**src/rtl/screen_mem_arbiter_pkg.sv**
```systemverilog
// Shared types for the screen memory arbiter: CPU op state and per-cycle grant tag.
package screen_mem_arbiter_pkg;

  typedef enum logic [1:0] {
    C_IDLE,
    C_PEND,
    C_RDWAIT
  } state_t;

  typedef enum logic [1:0] {
    GNT_NONE,
    GNT_VGA,
    GNT_CPU_RD,
    GNT_CPU_WR
  } grant_t;

endpackage

```
**src/rtl/screen_mem_arbiter_if.sv**
```systemverilog
// CPU, VGA and screen-RAM signal bundle; the arbiter takes the slave view.
interface screen_mem_arbiter_if #(
  parameter int unsigned AW = 11,
  parameter int unsigned DW = 4
);
  logic          cpu_req;
  logic          cpu_we;
  logic [AW-1:0] cpu_addr;
  logic [DW-1:0] cpu_wdata;
  logic          cpu_ready;
  logic          cpu_rvalid;
  logic [DW-1:0] cpu_rdata;
  logic          vga_req;
  logic [AW-1:0] vga_addr;
  logic          vga_rvalid;
  logic          vga_miss;
  logic [DW-1:0] vga_rdata;
  logic          mem_en;
  logic          mem_we;
  logic [AW-1:0] mem_addr;
  logic [DW-1:0] mem_wdata;
  logic [DW-1:0] mem_rdata;

  modport slave (
    input  cpu_req, cpu_we, cpu_addr, cpu_wdata, vga_req, vga_addr, mem_rdata,
    output cpu_ready, cpu_rvalid, cpu_rdata, vga_rvalid, vga_miss, vga_rdata,
           mem_en, mem_we, mem_addr, mem_wdata
  );

  modport master (
    output cpu_req, cpu_we, cpu_addr, cpu_wdata, vga_req, vga_addr, mem_rdata,
    input  cpu_ready, cpu_rvalid, cpu_rdata, vga_rvalid, vga_miss, vga_rdata,
           mem_en, mem_we, mem_addr, mem_wdata
  );
endinterface

```
**src/rtl/screen_mem_arbiter.sv**
```systemverilog
// Arbitrates the single-port screen RAM between VGA fetches (priority) and one
// in-flight CPU op, with a starvation counter that forces a CPU slot.
module screen_mem_arbiter
  import screen_mem_arbiter_pkg::*;
#(
  parameter int unsigned AW         = 11,
  parameter int unsigned DW         = 4,
  parameter int unsigned STARVE_MAX = 8
) (
  input logic                clk,
  input logic                reset,
  screen_mem_arbiter_if.slave bus
);

  localparam int unsigned   SW         = $clog2(STARVE_MAX + 1);
  localparam logic [SW-1:0] STARVE_LIM = SW'(STARVE_MAX);

  state_t        state_q, state_d;
  grant_t        grant, tag_q;
  logic [SW-1:0] starve_q, starve_d;
  logic          p_we_q;
  logic [AW-1:0] p_addr_q;
  logic [DW-1:0] p_wdata_q;
  logic [DW-1:0] held_q;
  logic          vga_denied, vga_denied_q;
  logic          accept;
  logic          starved;

  assign accept  = (state_q == C_IDLE) && bus.cpu_req;
  assign starved = (state_q == C_PEND) && (starve_q == STARVE_LIM);

  // Grant is forced to none while reset is asserted so the RAM sees no strobe.
  always_comb begin
    grant = GNT_NONE;
    if (!reset) begin
      grant = GNT_NONE;
    end else if (bus.vga_req && !starved) begin
      grant = GNT_VGA;
    end else if (state_q == C_PEND) begin
      grant = p_we_q ? GNT_CPU_WR : GNT_CPU_RD;
    end
  end

  assign vga_denied = bus.vga_req && (grant != GNT_VGA);

  always_comb begin
    bus.mem_en    = 1'b0;
    bus.mem_we    = 1'b0;
    bus.mem_addr  = '0;
    bus.mem_wdata = '0;
    unique case (grant)
      GNT_VGA: begin
        bus.mem_en   = 1'b1;
        bus.mem_addr = bus.vga_addr;
      end
      GNT_CPU_RD, GNT_CPU_WR: begin
        bus.mem_en    = 1'b1;
        bus.mem_we    = (grant == GNT_CPU_WR);
        bus.mem_addr  = p_addr_q;
        bus.mem_wdata = p_wdata_q;
      end
      default: ;
    endcase
  end

  always_comb begin
    state_d = state_q;
    unique case (state_q)
      C_IDLE:   if (accept) state_d = C_PEND;
      C_PEND: begin
        if (grant == GNT_CPU_WR)      state_d = C_IDLE;
        else if (grant == GNT_CPU_RD) state_d = C_RDWAIT;
      end
      C_RDWAIT: state_d = C_IDLE;
      default:  state_d = C_IDLE;
    endcase
  end

  always_comb begin
    starve_d = '0;
    if ((state_q == C_PEND) && (grant == GNT_VGA)) begin
      starve_d = (starve_q == STARVE_LIM) ? starve_q : starve_q + 1'b1;
    end
  end

  always_ff @(posedge clk or negedge reset) begin
    if (!reset) begin
      state_q      <= C_IDLE;
      starve_q     <= '0;
      tag_q        <= GNT_NONE;
      vga_denied_q <= 1'b0;
      held_q       <= '0;
      p_we_q       <= 1'b0;
      p_addr_q     <= '0;
      p_wdata_q    <= '0;
    end else begin
      state_q      <= state_d;
      starve_q     <= starve_d;
      tag_q        <= grant;
      vga_denied_q <= vga_denied;
      if (tag_q == GNT_VGA) held_q <= bus.mem_rdata;
      if (accept) begin
        p_we_q    <= bus.cpu_we;
        p_addr_q  <= bus.cpu_addr;
        p_wdata_q <= bus.cpu_wdata;
      end
    end
  end

  assign bus.cpu_ready  = (state_q == C_IDLE);
  assign bus.cpu_rvalid = (tag_q == GNT_CPU_RD);
  assign bus.cpu_rdata  = (tag_q == GNT_CPU_RD) ? bus.mem_rdata : '0;
  assign bus.vga_rvalid = (tag_q == GNT_VGA) || vga_denied_q;
  assign bus.vga_miss   = vga_denied_q;

  always_comb begin
    bus.vga_rdata = '0;
    if (tag_q == GNT_VGA)  bus.vga_rdata = bus.mem_rdata;
    else if (vga_denied_q) bus.vga_rdata = held_q;
  end

endmodule

```
**src/flat_wrapper.sv**
```systemverilog
// flat-port wrapper written by rule: the top's interface ports become plain ports
module screen_mem_arbiter_flat import screen_mem_arbiter_pkg::*;
#(
  parameter int unsigned AW         = 11,
  parameter int unsigned DW         = 4,
  parameter int unsigned STARVE_MAX = 8
)
  (clk, reset, bus_cpu_req, bus_cpu_we, bus_cpu_addr, bus_cpu_wdata, bus_vga_req, bus_vga_addr, bus_mem_rdata, bus_cpu_ready, bus_cpu_rvalid, bus_cpu_rdata, bus_vga_rvalid, bus_vga_miss, bus_vga_rdata, bus_mem_en, bus_mem_we, bus_mem_addr, bus_mem_wdata);
  screen_mem_arbiter_if #(.AW(AW), .DW(DW)) bus_i ();
  input logic clk;
  input logic reset;
  input wire logic [$bits(bus_i.cpu_req)-1:0] bus_cpu_req;
  input wire logic [$bits(bus_i.cpu_we)-1:0] bus_cpu_we;
  input wire logic [$bits(bus_i.cpu_addr)-1:0] bus_cpu_addr;
  input wire logic [$bits(bus_i.cpu_wdata)-1:0] bus_cpu_wdata;
  input wire logic [$bits(bus_i.vga_req)-1:0] bus_vga_req;
  input wire logic [$bits(bus_i.vga_addr)-1:0] bus_vga_addr;
  input wire logic [$bits(bus_i.mem_rdata)-1:0] bus_mem_rdata;
  output wire logic [$bits(bus_i.cpu_ready)-1:0] bus_cpu_ready;
  output wire logic [$bits(bus_i.cpu_rvalid)-1:0] bus_cpu_rvalid;
  output wire logic [$bits(bus_i.cpu_rdata)-1:0] bus_cpu_rdata;
  output wire logic [$bits(bus_i.vga_rvalid)-1:0] bus_vga_rvalid;
  output wire logic [$bits(bus_i.vga_miss)-1:0] bus_vga_miss;
  output wire logic [$bits(bus_i.vga_rdata)-1:0] bus_vga_rdata;
  output wire logic [$bits(bus_i.mem_en)-1:0] bus_mem_en;
  output wire logic [$bits(bus_i.mem_we)-1:0] bus_mem_we;
  output wire logic [$bits(bus_i.mem_addr)-1:0] bus_mem_addr;
  output wire logic [$bits(bus_i.mem_wdata)-1:0] bus_mem_wdata;
  assign bus_i.cpu_req = bus_cpu_req;
  assign bus_i.cpu_we = bus_cpu_we;
  assign bus_i.cpu_addr = bus_cpu_addr;
  assign bus_i.cpu_wdata = bus_cpu_wdata;
  assign bus_i.vga_req = bus_vga_req;
  assign bus_i.vga_addr = bus_vga_addr;
  assign bus_i.mem_rdata = bus_mem_rdata;
  assign bus_cpu_ready = bus_i.cpu_ready;
  assign bus_cpu_rvalid = bus_i.cpu_rvalid;
  assign bus_cpu_rdata = bus_i.cpu_rdata;
  assign bus_vga_rvalid = bus_i.vga_rvalid;
  assign bus_vga_miss = bus_i.vga_miss;
  assign bus_vga_rdata = bus_i.vga_rdata;
  assign bus_mem_en = bus_i.mem_en;
  assign bus_mem_we = bus_i.mem_we;
  assign bus_mem_addr = bus_i.mem_addr;
  assign bus_mem_wdata = bus_i.mem_wdata;
  screen_mem_arbiter #(.AW(AW), .DW(DW), .STARVE_MAX(STARVE_MAX)) u_core (.clk(clk), .reset(reset), .bus(bus_i));
endmodule
```
**config.mk**
```make
export PLATFORM = asap7
export DESIGN_NAME = screen_mem_arbiter_flat
export DESIGN_NICKNAME = d
export VERILOG_FILES = /design/src/rtl/screen_mem_arbiter_pkg.sv /design/src/rtl/screen_mem_arbiter_if.sv /design/src/rtl/screen_mem_arbiter.sv /design/src/flat_wrapper.sv
export SDC_FILE = /design/constraint.sdc
export NUM_CORES = 1
export LEC_CHECK = 0
export BUFFER_PORTS_ARGS = -buffer_cell BUFx2_ASAP7_75t_R
export CAP_MARGIN = 20
export CORE_UTILIZATION = 45
export CORNER = BC
export DETAILED_ROUTE_END_ITERATION = 6
export GPL_ROUTABILITY_DRIVEN = 0
export GPL_TIMING_DRIVEN = 0
export PLACE_DENSITY = 0.83
export REMOVE_ABC_BUFFERS = 1
export SLEW_MARGIN = 40
export SYNTH_ARGS = -nofsm -noshare
export SYNTH_HDL_FRONTEND = slang
export SYNTH_SLANG_ARGS = --single-unit
```
**constraint.sdc**
```tcl
# times in ps, capacitances in fF
create_clock -name clk -period 233 [get_ports clk]
set_clock_uncertainty 10 [all_clocks]
set_input_delay 69.9 -clock clk [delete_from_list [all_inputs] [get_ports clk]]
set_output_delay 69.9 -clock clk [all_outputs]
set_load 0.5 [all_outputs]
```
==> results of run 1 <==
==> per-stage QoR <==
step	TNS (ps)	cell area [sq um]	setup WS [ps]	hold slack [ps]
3_5_place_dp	-1426	33.1	-87.8	30.4
4_1_cts	-601	36.1	-38.4	30.3
5_1_grt	-701	37.0	-43.6	29.5
6_report	-586	37.0	-37.7	28.1
2_1_floorplan	-392	26.8	-31.5	29.2
3_3_place_gp	-1414	33.1	-87.8	30.0
==> cells by family after synthesis <==
kind of cell,synth area share
other,0.00159
buffers and inverters,0.114
xor gates and xnor gates,0.0117
DFF,0.400
and+or+nand+nor,0.266
AOI/OAI and AO/OA,0.206
==> metal layers <==
metal / share of wire / GRT usage
M7: 0 / 0
M6: 0 / 0
M5: 0.041 / 0.0279
M4: 0.14 / 0.0369
M3: 0.49 / 0.151
M2: 0.33 / 0.167
==> worst reg2reg max path: stages (launching register included) <==
cell and delay (ps):
DFFASRHQNx1 48, BUFx6f 19, BUFx6f 16, BUFx6f 13, AND3x1 50, AND2x2 30, AO21x1 11
==> final cells by class <==
| type | instances | area (sq um) | share of cell area |
|---|---|---|---|
| tap | 56 | 1.63 | 0.0441 |
| multi-input combinational | 127 | 13.9 | 0.377 |
| sequential | 29 | 11.0 | 0.297 |
| tie | 29 | 1.27 | 0.0343 |
| clock buffer | 7 | 0.612 | 0.0166 |
| inverter | 29 | 1.40 | 0.0378 |
| timing repair buffer | 84 | 7.14 | 0.193 |
==> power by group through the flow <==
stage / sequential (W) / clock [W] / combinational, W
after detailed placement: 0.000326 / 0 / 0.000346
after global routing: 0.000308 / 0.000122 / 0.000462
after global placement: 0.000324 / 0 / 0.000342
final: 0.000304 / 0.000115 / 0.000444
after CTS: 0.000304 / 0.000116 / 0.000413
after floorplan: 0.000320 / 0 / 0.000264
==> registers in the layout, summed over array words and instances, names as in the netlist <==
name                 count
u_core.tag_q             2
u_core.held_q            4
u_core.p_wdata_q         4
u_core.starve_q          4
u_core.bus.vga_miss      1
u_core.p_addr_q         11
u_core.p_we_q            1
u_core.state_q           2
==> layout by cell type (no fill, tap or decap), types with 2 or more instances in the layout <==
cell / n
INVx1: 25
OR3x1: 4
OA211x2: 6
DFFASRHQNx1: 29
AND2x2: 17
AND3x4: 2
AND5x1: 10
BUFx3: 37
AND4x2: 6
AO221x1: 2
OAI21x1: 7
INVx2: 2
BUFx2: 46
OR2x2: 2
AND3x1: 18
AND2x4: 2
BUFx6f: 6
OA21x2: 7
AO222x2: 2
AO221x2: 8
AO21x1: 16
AND4x1: 8
TIEHIx1: 29
==> timing repair <==
| item | 4_1_cts | 5_1_grt |
|---|---|---|
| pin swaps | 12 | 11 |
| endpoints found under the setup margin | 31 | 26 |
| cloned | 2 | 0 |
| gates resized for setup | 32 | 17 |
| setup buffers | 16 | 5 |
==> path summary, 6_finish.rpt <==
| check | startpoint | endpoint | slack (ps) |
|---|---|---|---|
| worst min-delay path | reset | u_core.p_wdata_q[0] | 28 |
| min in group clk | u_core.held_q[1] | u_core.held_q[1] | 30 |
| worst max register to register | u_core.state_q[1] | u_core.p_addr_q[10] | 23 |
| worst min register to register | u_core.held_q[1] | u_core.held_q[1] | 30 |
| max in group asynchronous | reset | u_core.p_addr_q[0] | 157 |
| worst max-delay path | reset | bus_mem_addr[5] | -38 |
==> impl_metrics.json, run 1 <==
{
  "status": "complete, but fails checks",
  "failed_checks": "setup timing",
  "drc_errors": 0,
  "final_util": 0.629,
  "final_hold_viol_count": 0,
  "cts_max_path_buffers": 2,
  "areaGrowthSynthToFinish_pct": 34.7,
  "clock-sinks": 29,
  "yosys-top-cells-count": "DFFASRHQNx1, INVx1, AND3x1",
  "hold_class": "in2async",
  "critPathKind": "in2out",
  "synthCells": 204,
  "crit_family": "buffers and inverters",
  "grt_pass1_wl_microns": 970,
  "routed_wl_microns": 628,
  "initial_core_util": 0.467,
  "clockPowerShare": 0.133,
  "drive_gt1_frac": 0.498,
  "yosys_warnings": 1,
  "ios": 64,
  "diodes": 0,
  "ir_drop_uv": 4550,
  "rsz0062_at_grt": "yes",
  "r2r_cells": 6,
  "clock_latency_ps": 37,
  "synthesis.area_sq_um": 27.5,
  "max_freq_ghz": 3.69,
  "start_kind": "primary input",
  "worstPathRequired_ps": 153,
  "n_fill_cell": 329,
  "critPathMaxFanout": 65,
  "path_clk_slew_ps": 20,
  "cts_made_buffers": 5,
  "timing.final.crit_share": 1.16,
  "gr-total-overflow": 0,
  "grt_max_degree": 66,
  "p_switching_w": 0.000302,
  "slew_headroom": 0.707,
  "p_total_w": 0.000863,
  "syn-mean-instance-area_sq_um": 0.135,
  "ys_ff_latch": 29,
  "synthFlopType": "DFFASRHQNx1",
  "num_vias": 2375,
  "synth_most_common_cell": "DFFASRHQNx1",
  "power_frac_comb": 0.515,
  "finalNetCount": 340,
  "worstMarginPinSlew_ps": 93.8,
  "internal_power_w": 0.000561,
  "core_area_sq_um": 58.8,
  "wl_per_cell_microns": 1.74,
  "worstPathCellList": "BUFx5, AND5x1, AO221x2, BUFx3",
  "power_density_nw_per_um2": 23300,
  "yosysUniqueCellTypes": 29,
  "clock-root-buffer": "BUFx2",
  "drt_pass1_iterations": 2,
  "critPathBufInv": 2,
  "worstSetupPathDepth": 4,
  "cts_hold_buf": 0,
  "gr-usage-all-layers": 0.0782,
  "drt_iter0_markers": 43,
  "slew_violations": 0,
  "wl_m4_microns": 86,
  "wl_m3_microns": 307,
  "sw_frac_of_total": 0.350,
  "yosys-top-cells-area": "DFFASRHQNx1, AND3x1, AND2x2",
  "yosysTopAreaCellShare": 0.400,
  "p_leak_nw": 20.8,
  "maxCapViolations": 0,
  "die_h_microns": 9.81,
  "synth_top_area_cell": "DFFASRHQNx1",
  "async_reset_ff_frac": 1.00,
  "cts.htree.levels": 2,
  "routedLengthm2_microns": 207,
  "crit_arrival_ps": 191,
  "ant_nets": 0,
  "rows": 28,
  "cts_tree": "built",
  "layout_setup_ws_ps": -37.7,
  "dieArea_sq_um": 96.3,
  "dp.cells": 332,
  "hpwl_microns": 399,
  "synth.yosys.seq_area_share": 0.400,
  "crit_path_top_delay_cell": "AND5x1",
  "fin_crit_ps": 271,
  "stdcell_count": 361,
  "cp_slowest_stage_delay_ps": 35,
  "io_buffers": 63,
  "critPathCaptureType": "output port",
  "setup_viol": 18,
  "seqPwrFrac": 0.353,
  "grt_pass1_vias": 2163,
  "die_width_microns": 9.81,
  "via_per_inst": 6.58
}
Note: power is estimated with default switching activity, not from simulation.
==> inputs of run 2 (changes only) <==
--- a/config.mk
+++ b/config.mk
@@ -7,11 +7,13 @@
 export LEC_CHECK = 0
 export BUFFER_PORTS_ARGS = -buffer_cell BUFx2_ASAP7_75t_R
 export CAP_MARGIN = 20
+export CORE_MARGIN = 1.2
 export CORE_UTILIZATION = 45
 export CORNER = BC
 export DETAILED_ROUTE_END_ITERATION = 6
 export GPL_ROUTABILITY_DRIVEN = 0
 export GPL_TIMING_DRIVEN = 0
+export HOLD_SLACK_MARGIN = 12.0
 export PLACE_DENSITY = 0.83
 export REMOVE_ABC_BUFFERS = 1
 export SLEW_MARGIN = 40
==> impl_metrics.json, run 2 (synthesis results as in run 1) <==
{
  "power_density_nw_per_um2": 25000,
  "timing.final.crit_share": 1.26,
  "hold_class": "in2async",
  "grt_max_degree": 66,
  "wl_m3_microns": 330,
  "max_freq_ghz": 3.41,
  "crit_family": "simple AND/OR/NAND/NOR gates",
  "layout_setup_ws_ps": -60.2,
  "rows": 28,
  "setup_viol": 21,
  "slew_violations": 0,
  "hpwl_microns": 410,
  "wl_per_cell_microns": 1.84,
  "die_width_microns": 10.2,
  "cts_max_path_buffers": 2,
  "rsz0062_at_grt": "yes",
  "drt_pass1_iterations": 5,
  "io_buffers": 63,
  "via_per_inst": 6.81,
  "maxCapViolations": 0,
  "gr-usage-all-layers": 0.0807,
  "failed_checks": "setup timing",
  "fin_crit_ps": 293,
  "worstPathCellList": "BUFx6f, AND3x4, OA211x2, BUFx3",
  "num_vias": 2519,
  "final_hold_viol_count": 0,
  "start_kind": "primary input",
  "cts_hold_buf": 0,
  "diodes": 0,
  "crit_path_top_delay_cell": "AND3x4",
  "finalNetCount": 348,
  "areaGrowthSynthToFinish_pct": 38.1,
  "worstPathRequired_ps": 153,
  "largest_reg_flops": 11,
  "clock-root-buffer": "BUFx2",
  "die_h_microns": 10.2,
  "clock-sinks": 29,
  "worstMarginPinSlew_ps": 125,
  "path_clk_slew_ps": 19,
  "max_flop_register": "u_core.p_addr_q",
  "wl_m4_microns": 103,
  "critPathBufInv": 2,
  "grt_pass1_vias": 2281,
  "dieArea_sq_um": 104,
  "dp.cells": 332,
  "r2r_start": "u_core.state_q[1]",
  "r2r-end": "u_core.p_wdata_q[2]",
  "mostFrequentLayoutCell": "BUFx2",
  "gr-total-overflow": 0,
  "pre_cts_ws_ps": -88.9,
  "grt_pass1_wl_mm": 1.06,
  "critPathMaxFanout": 65,
  "critPathCaptureType": "output port",
  "ir_drop_uv": 5000,
  "stdcell_count": 370,
  "n_fill_cell": 321,
  "regArea_sq_um": 11.0,
  "routedLengthm2_microns": 224,
  "mostFrequentLayoutCells": "BUFx2, BUFx3, DFFASRHQNx1, TIEHIx1, INVx1",
  "r2r_cells": 5,
  "slew_headroom": 0.609,
  "stdcell_area_sq_um": 37.9,
  "routed_wl_microns": 682,
  "cp_slowest_stage_delay_ps": 49,
  "initial_core_util": 0.471,
  "drt_iter0_markers": 112,
  "cts.htree.levels": 2,
  "ant_nets": 0,
  "p_leak_nw": 21.5,
  "dpl_cell_area_sq_um": 33.1,
  "drc_errors": 0,
  "clock_latency_ps": 37,
  "multi_input_area_sq_um": 13.9,
  "cts_tree": "built",
  "critPathKind": "in2out",
  "drive_gt1_frac": 0.519,
  "ios": 64,
  "cts_made_buffers": 5,
  "status": "complete, but fails checks",
  "ff2ff_setup_slack_ps": 33,
  "core_area_sq_um": 58.4,
  "crit_arrival_ps": 213
}
==> run 2: worst max-delay path by stage <==
stage                            from  slack, ps  depth (start not counted)          endpoint
floorplan           u_core.state_q[1]        -31                          3   bus_mem_addr[2]
global placement                reset        -87                          4  bus_mem_wdata[2]
detailed placement              reset        -89                          4  bus_mem_wdata[1]
CTS                 u_core.state_q[0]        -42                          4   bus_mem_addr[5]
global route        u_core.state_q[0]        -50                          4   bus_mem_addr[5]
finish                          reset        -60                          4  bus_mem_wdata[1]
==> run 2: power by group <==
group	internal [W]	switching, W	leakage (nW)
logic	0.000255	0.000227	17.5
registers	0.000271	0.0000366	3.27
clock network	0.0000917	0.0000657	0.718
total	0.000617	0.000329	21.5
==> run 2: per-layer routing <==
metal	vias to the layer above	global-route usage	part of all wire
M4	36	0.0362	0.15
M2	1307	0.171	0.33
M5	0	0.0232	0.035
M6	0	0	0
M1	928	-	-
M3	248	0.163	0.48
M7	-	0	0
==> run 2: what timing repair did <==
item                                    4_1_cts  5_1_grt
gates cloned                                  4        2
hold endpoints to repair                      0        0
setup buffers                                17        7
gates resized for setup                      50        3
pin swaps                                    18        3
endpoints found under the setup margin       36       22
==> run 2: stage by stage <==
step                hold WS, ps  setup TNS (ps)  total power, W  utilization
finish                     16.4            -790        0.000947        0.650
CTS                        26.1            -638        0.000917        0.636
global route               22.1            -771        0.000975        0.650
floorplan                  29.2            -392        0.000584            -
detailed placement         30.8           -1445        0.000673        0.566
global placement           30.0           -1391        0.000667        0.566
==> run 2: layout make-up <==
class,instances,share of cell area
clock buffers,8,0.0238
inverters,29,0.0380
multi-input cells,127,0.365
flip-flops and latches,29,0.290
well taps,56,0.0430
tie cells,29,0.0334
repair buffers,88,0.198
repair inverters,4,0.00884
==> inputs of run 3 (changes only) <==
--- a/config.mk
+++ b/config.mk
@@ -14,9 +14,9 @@
 export GPL_ROUTABILITY_DRIVEN = 0
 export GPL_TIMING_DRIVEN = 0
 export HOLD_SLACK_MARGIN = 12.0
+export MAX_ROUTING_LAYER = M5
 export PLACE_DENSITY = 0.83
 export REMOVE_ABC_BUFFERS = 1
-export SLEW_MARGIN = 40
 export SYNTH_ARGS = -nofsm -noshare
 export SYNTH_HDL_FRONTEND = slang
 export SYNTH_SLANG_ARGS = --single-unit
==> impl_metrics.json, run 3 (synthesis results as in run 1) <==
{
  "gr-total-overflow": 0,
  "layout_setup_ws_ps": -42.7,
  "worstMarginPinSlew_ps": 91.5,
  "cp_slowest_stage_delay_ps": 56,
  "drt_iter0_markers": 121,
  "maxCapViolations": 0,
  "drc_errors": 0,
  "status": "complete, but fails checks",
  "drive_gt1_frac": 0.514,
  "core_area_sq_um": 58.4,
  "cts_hold_buf": 0,
  "ir_drop_uv": 5020,
  "power_density_nw_per_um2": 25000,
  "slew_violations": 0,
  "failed_checks": "setup timing",
  "grt_pass1_wl_mm": 1.06,
  "crit_arrival_ps": 196,
  "initial_core_util": 0.471,
  "timing.final.crit_share": 1.18,
  "hpwl_microns": 410,
  "ios": 64,
  "regArea_sq_um": 11.0,
  "crit_path_top_delay_cell": "DFFASRHQNx1",
  "largest_reg_flops": 11,
  "grt_max_degree": 66,
  "io_buffers": 63,
  "worstPathRequired_ps": 153,
  "critPathKind": "reg2out",
  "ant_nets": 0,
  "clock-sinks": 29,
  "fin_crit_ps": 276,
  "mostFrequentLayoutCells": "BUFx2, BUFx3, DFFASRHQNx1, TIEHIx1, INVx1",
  "multi_input_area_sq_um": 13.9,
  "p_total_w": 0.000943,
  "dieArea_sq_um": 104,
  "setup_viol": 21,
  "rsz0062_at_grt": "yes",
  "areaGrowthSynthToFinish_pct": 37.3,
  "drt_pass1_iterations": 4,
  "finalNetCount": 345,
  "final_hold_viol_count": 0,
  "finalSetupTns_ps": -658,
  "clock-root-buffer": "BUFx2",
  "clock_latency_ps": 37,
  "cts_tree": "built",
  "num_vias": 2429,
  "via_per_inst": 6.62,
  "wl_per_cell_microns": 1.83,
  "cts.htree.levels": 2,
  "rows": 28,
  "crit_top_cell": "BUFx3",
  "hold_class": "in2async",
  "slew_headroom": 0.714,
  "worstPathCellList": "BUFx3, OR5x1, AO221x2, BUFx3",
  "routed_wl_microns": 672,
  "critPathMaxFanout": 6,
  "mostFrequentLayoutCell": "BUFx2",
  "max_freq_ghz": 3.63,
  "max_flop_register": "u_core.p_addr_q",
  "path_clk_slew_ps": 20,
  "cts_max_path_buffers": 2,
  "gr-usage-all-layers": 0.105,
  "die_h_microns": 10.2,
  "die_width_microns": 10.2,
  "n_fill_cell": 319,
  "dpl_cell_area_sq_um": 33.1,
  "grt_pass1_vias": 2290,
  "diodes": 0,
  "critPathCaptureType": "output port",
  "stdcell_area_sq_um": 37.7,
  "cts_made_buffers": 5,
  "p_leak_nw": 21.3,
  "start_kind": "flip-flop"
}
==> run 3: changes by cell type in the layout (fill, tap and decap cells not counted), sizes merged <==
cell and delta:
INV -1, BUF -2
==> run 3: final cells by class <==
| class | instances | area share |
|---|---|---|
| repair buffers | 86 | 0.195 |
| well taps | 56 | 0.0433 |
| inverters | 29 | 0.0383 |
| multi-input cells | 127 | 0.367 |
| tie cells | 29 | 0.0336 |
| clock buffers | 8 | 0.0240 |
| repair inverters | 3 | 0.00735 |
| flip-flops and latches | 29 | 0.292 |
==> run 3: what timing repair did <==
item / CTS / global route
gates resized for setup: 50 / 3
endpoints found under the setup margin: 36 / 22
pin swaps: 18 / 1
setup buffers: 17 / 5
cloned: 4 / 1
==> run 3: metrics by stage <==
stage          cells  hold WS (ps)   util  worst slack [ps]
3_5_place_dp     332          30.8  0.566             -89.0
5_1_grt          367          22.2  0.646             -49.7
4_1_cts          361          26.1  0.636             -42.2
6_report         367          23.3  0.646             -42.7
2_1_floorplan    213          29.2      -             -31.5
3_3_place_gp     332          30.0  0.566             -86.6
==> run 3: worst paths after layout <==
kind / start / to / slack [ps] / cells past startpoint
hold / removal: reset / u_core.p_wdata_q[3] / 23 / 1
setup / recovery: u_core.state_q[0] / bus_mem_addr[5] / -43 / 4
hold reg to reg: u_core.held_q[1] / u_core.held_q[1] / 31 / 1
setup reg to reg: u_core.state_q[1] / u_core.p_wdata_q[2] / 33 / 5
min in group clk: u_core.held_q[1] / u_core.held_q[1] / 31 / 1
max in group asynchronous: reset / u_core.p_addr_q[6] / 168 / 1
==> run 3: worst max-delay path, delay by kind of cell (launching register included) <==
kind | cells | cell delay, ps
buf+inv | 2 | 33
flops | 1 | 56
compound gates | 1 | 31
simple gates | 1 | 39
==> run 3: per-layer routing <==
metal  GRT usage  vias up  wire (microns)
M7             -        -               0
M6             -        0               0
M5        0.0277        0              34
M4        0.0338       37              91
M3         0.161      211             312
M2         0.171     1259             234
M1             -      922               -
==> run 3: where the power goes <==
part | internal [W] | total (W) | switching [W]
Sequential | 0.000271 | 0.000307 | 0.0000366
Combinational | 0.000252 | 0.000478 | 0.000226
Clock | 0.0000917 | 0.000157 | 0.0000653
Total | 0.000615 | 0.000943 | 0.000328
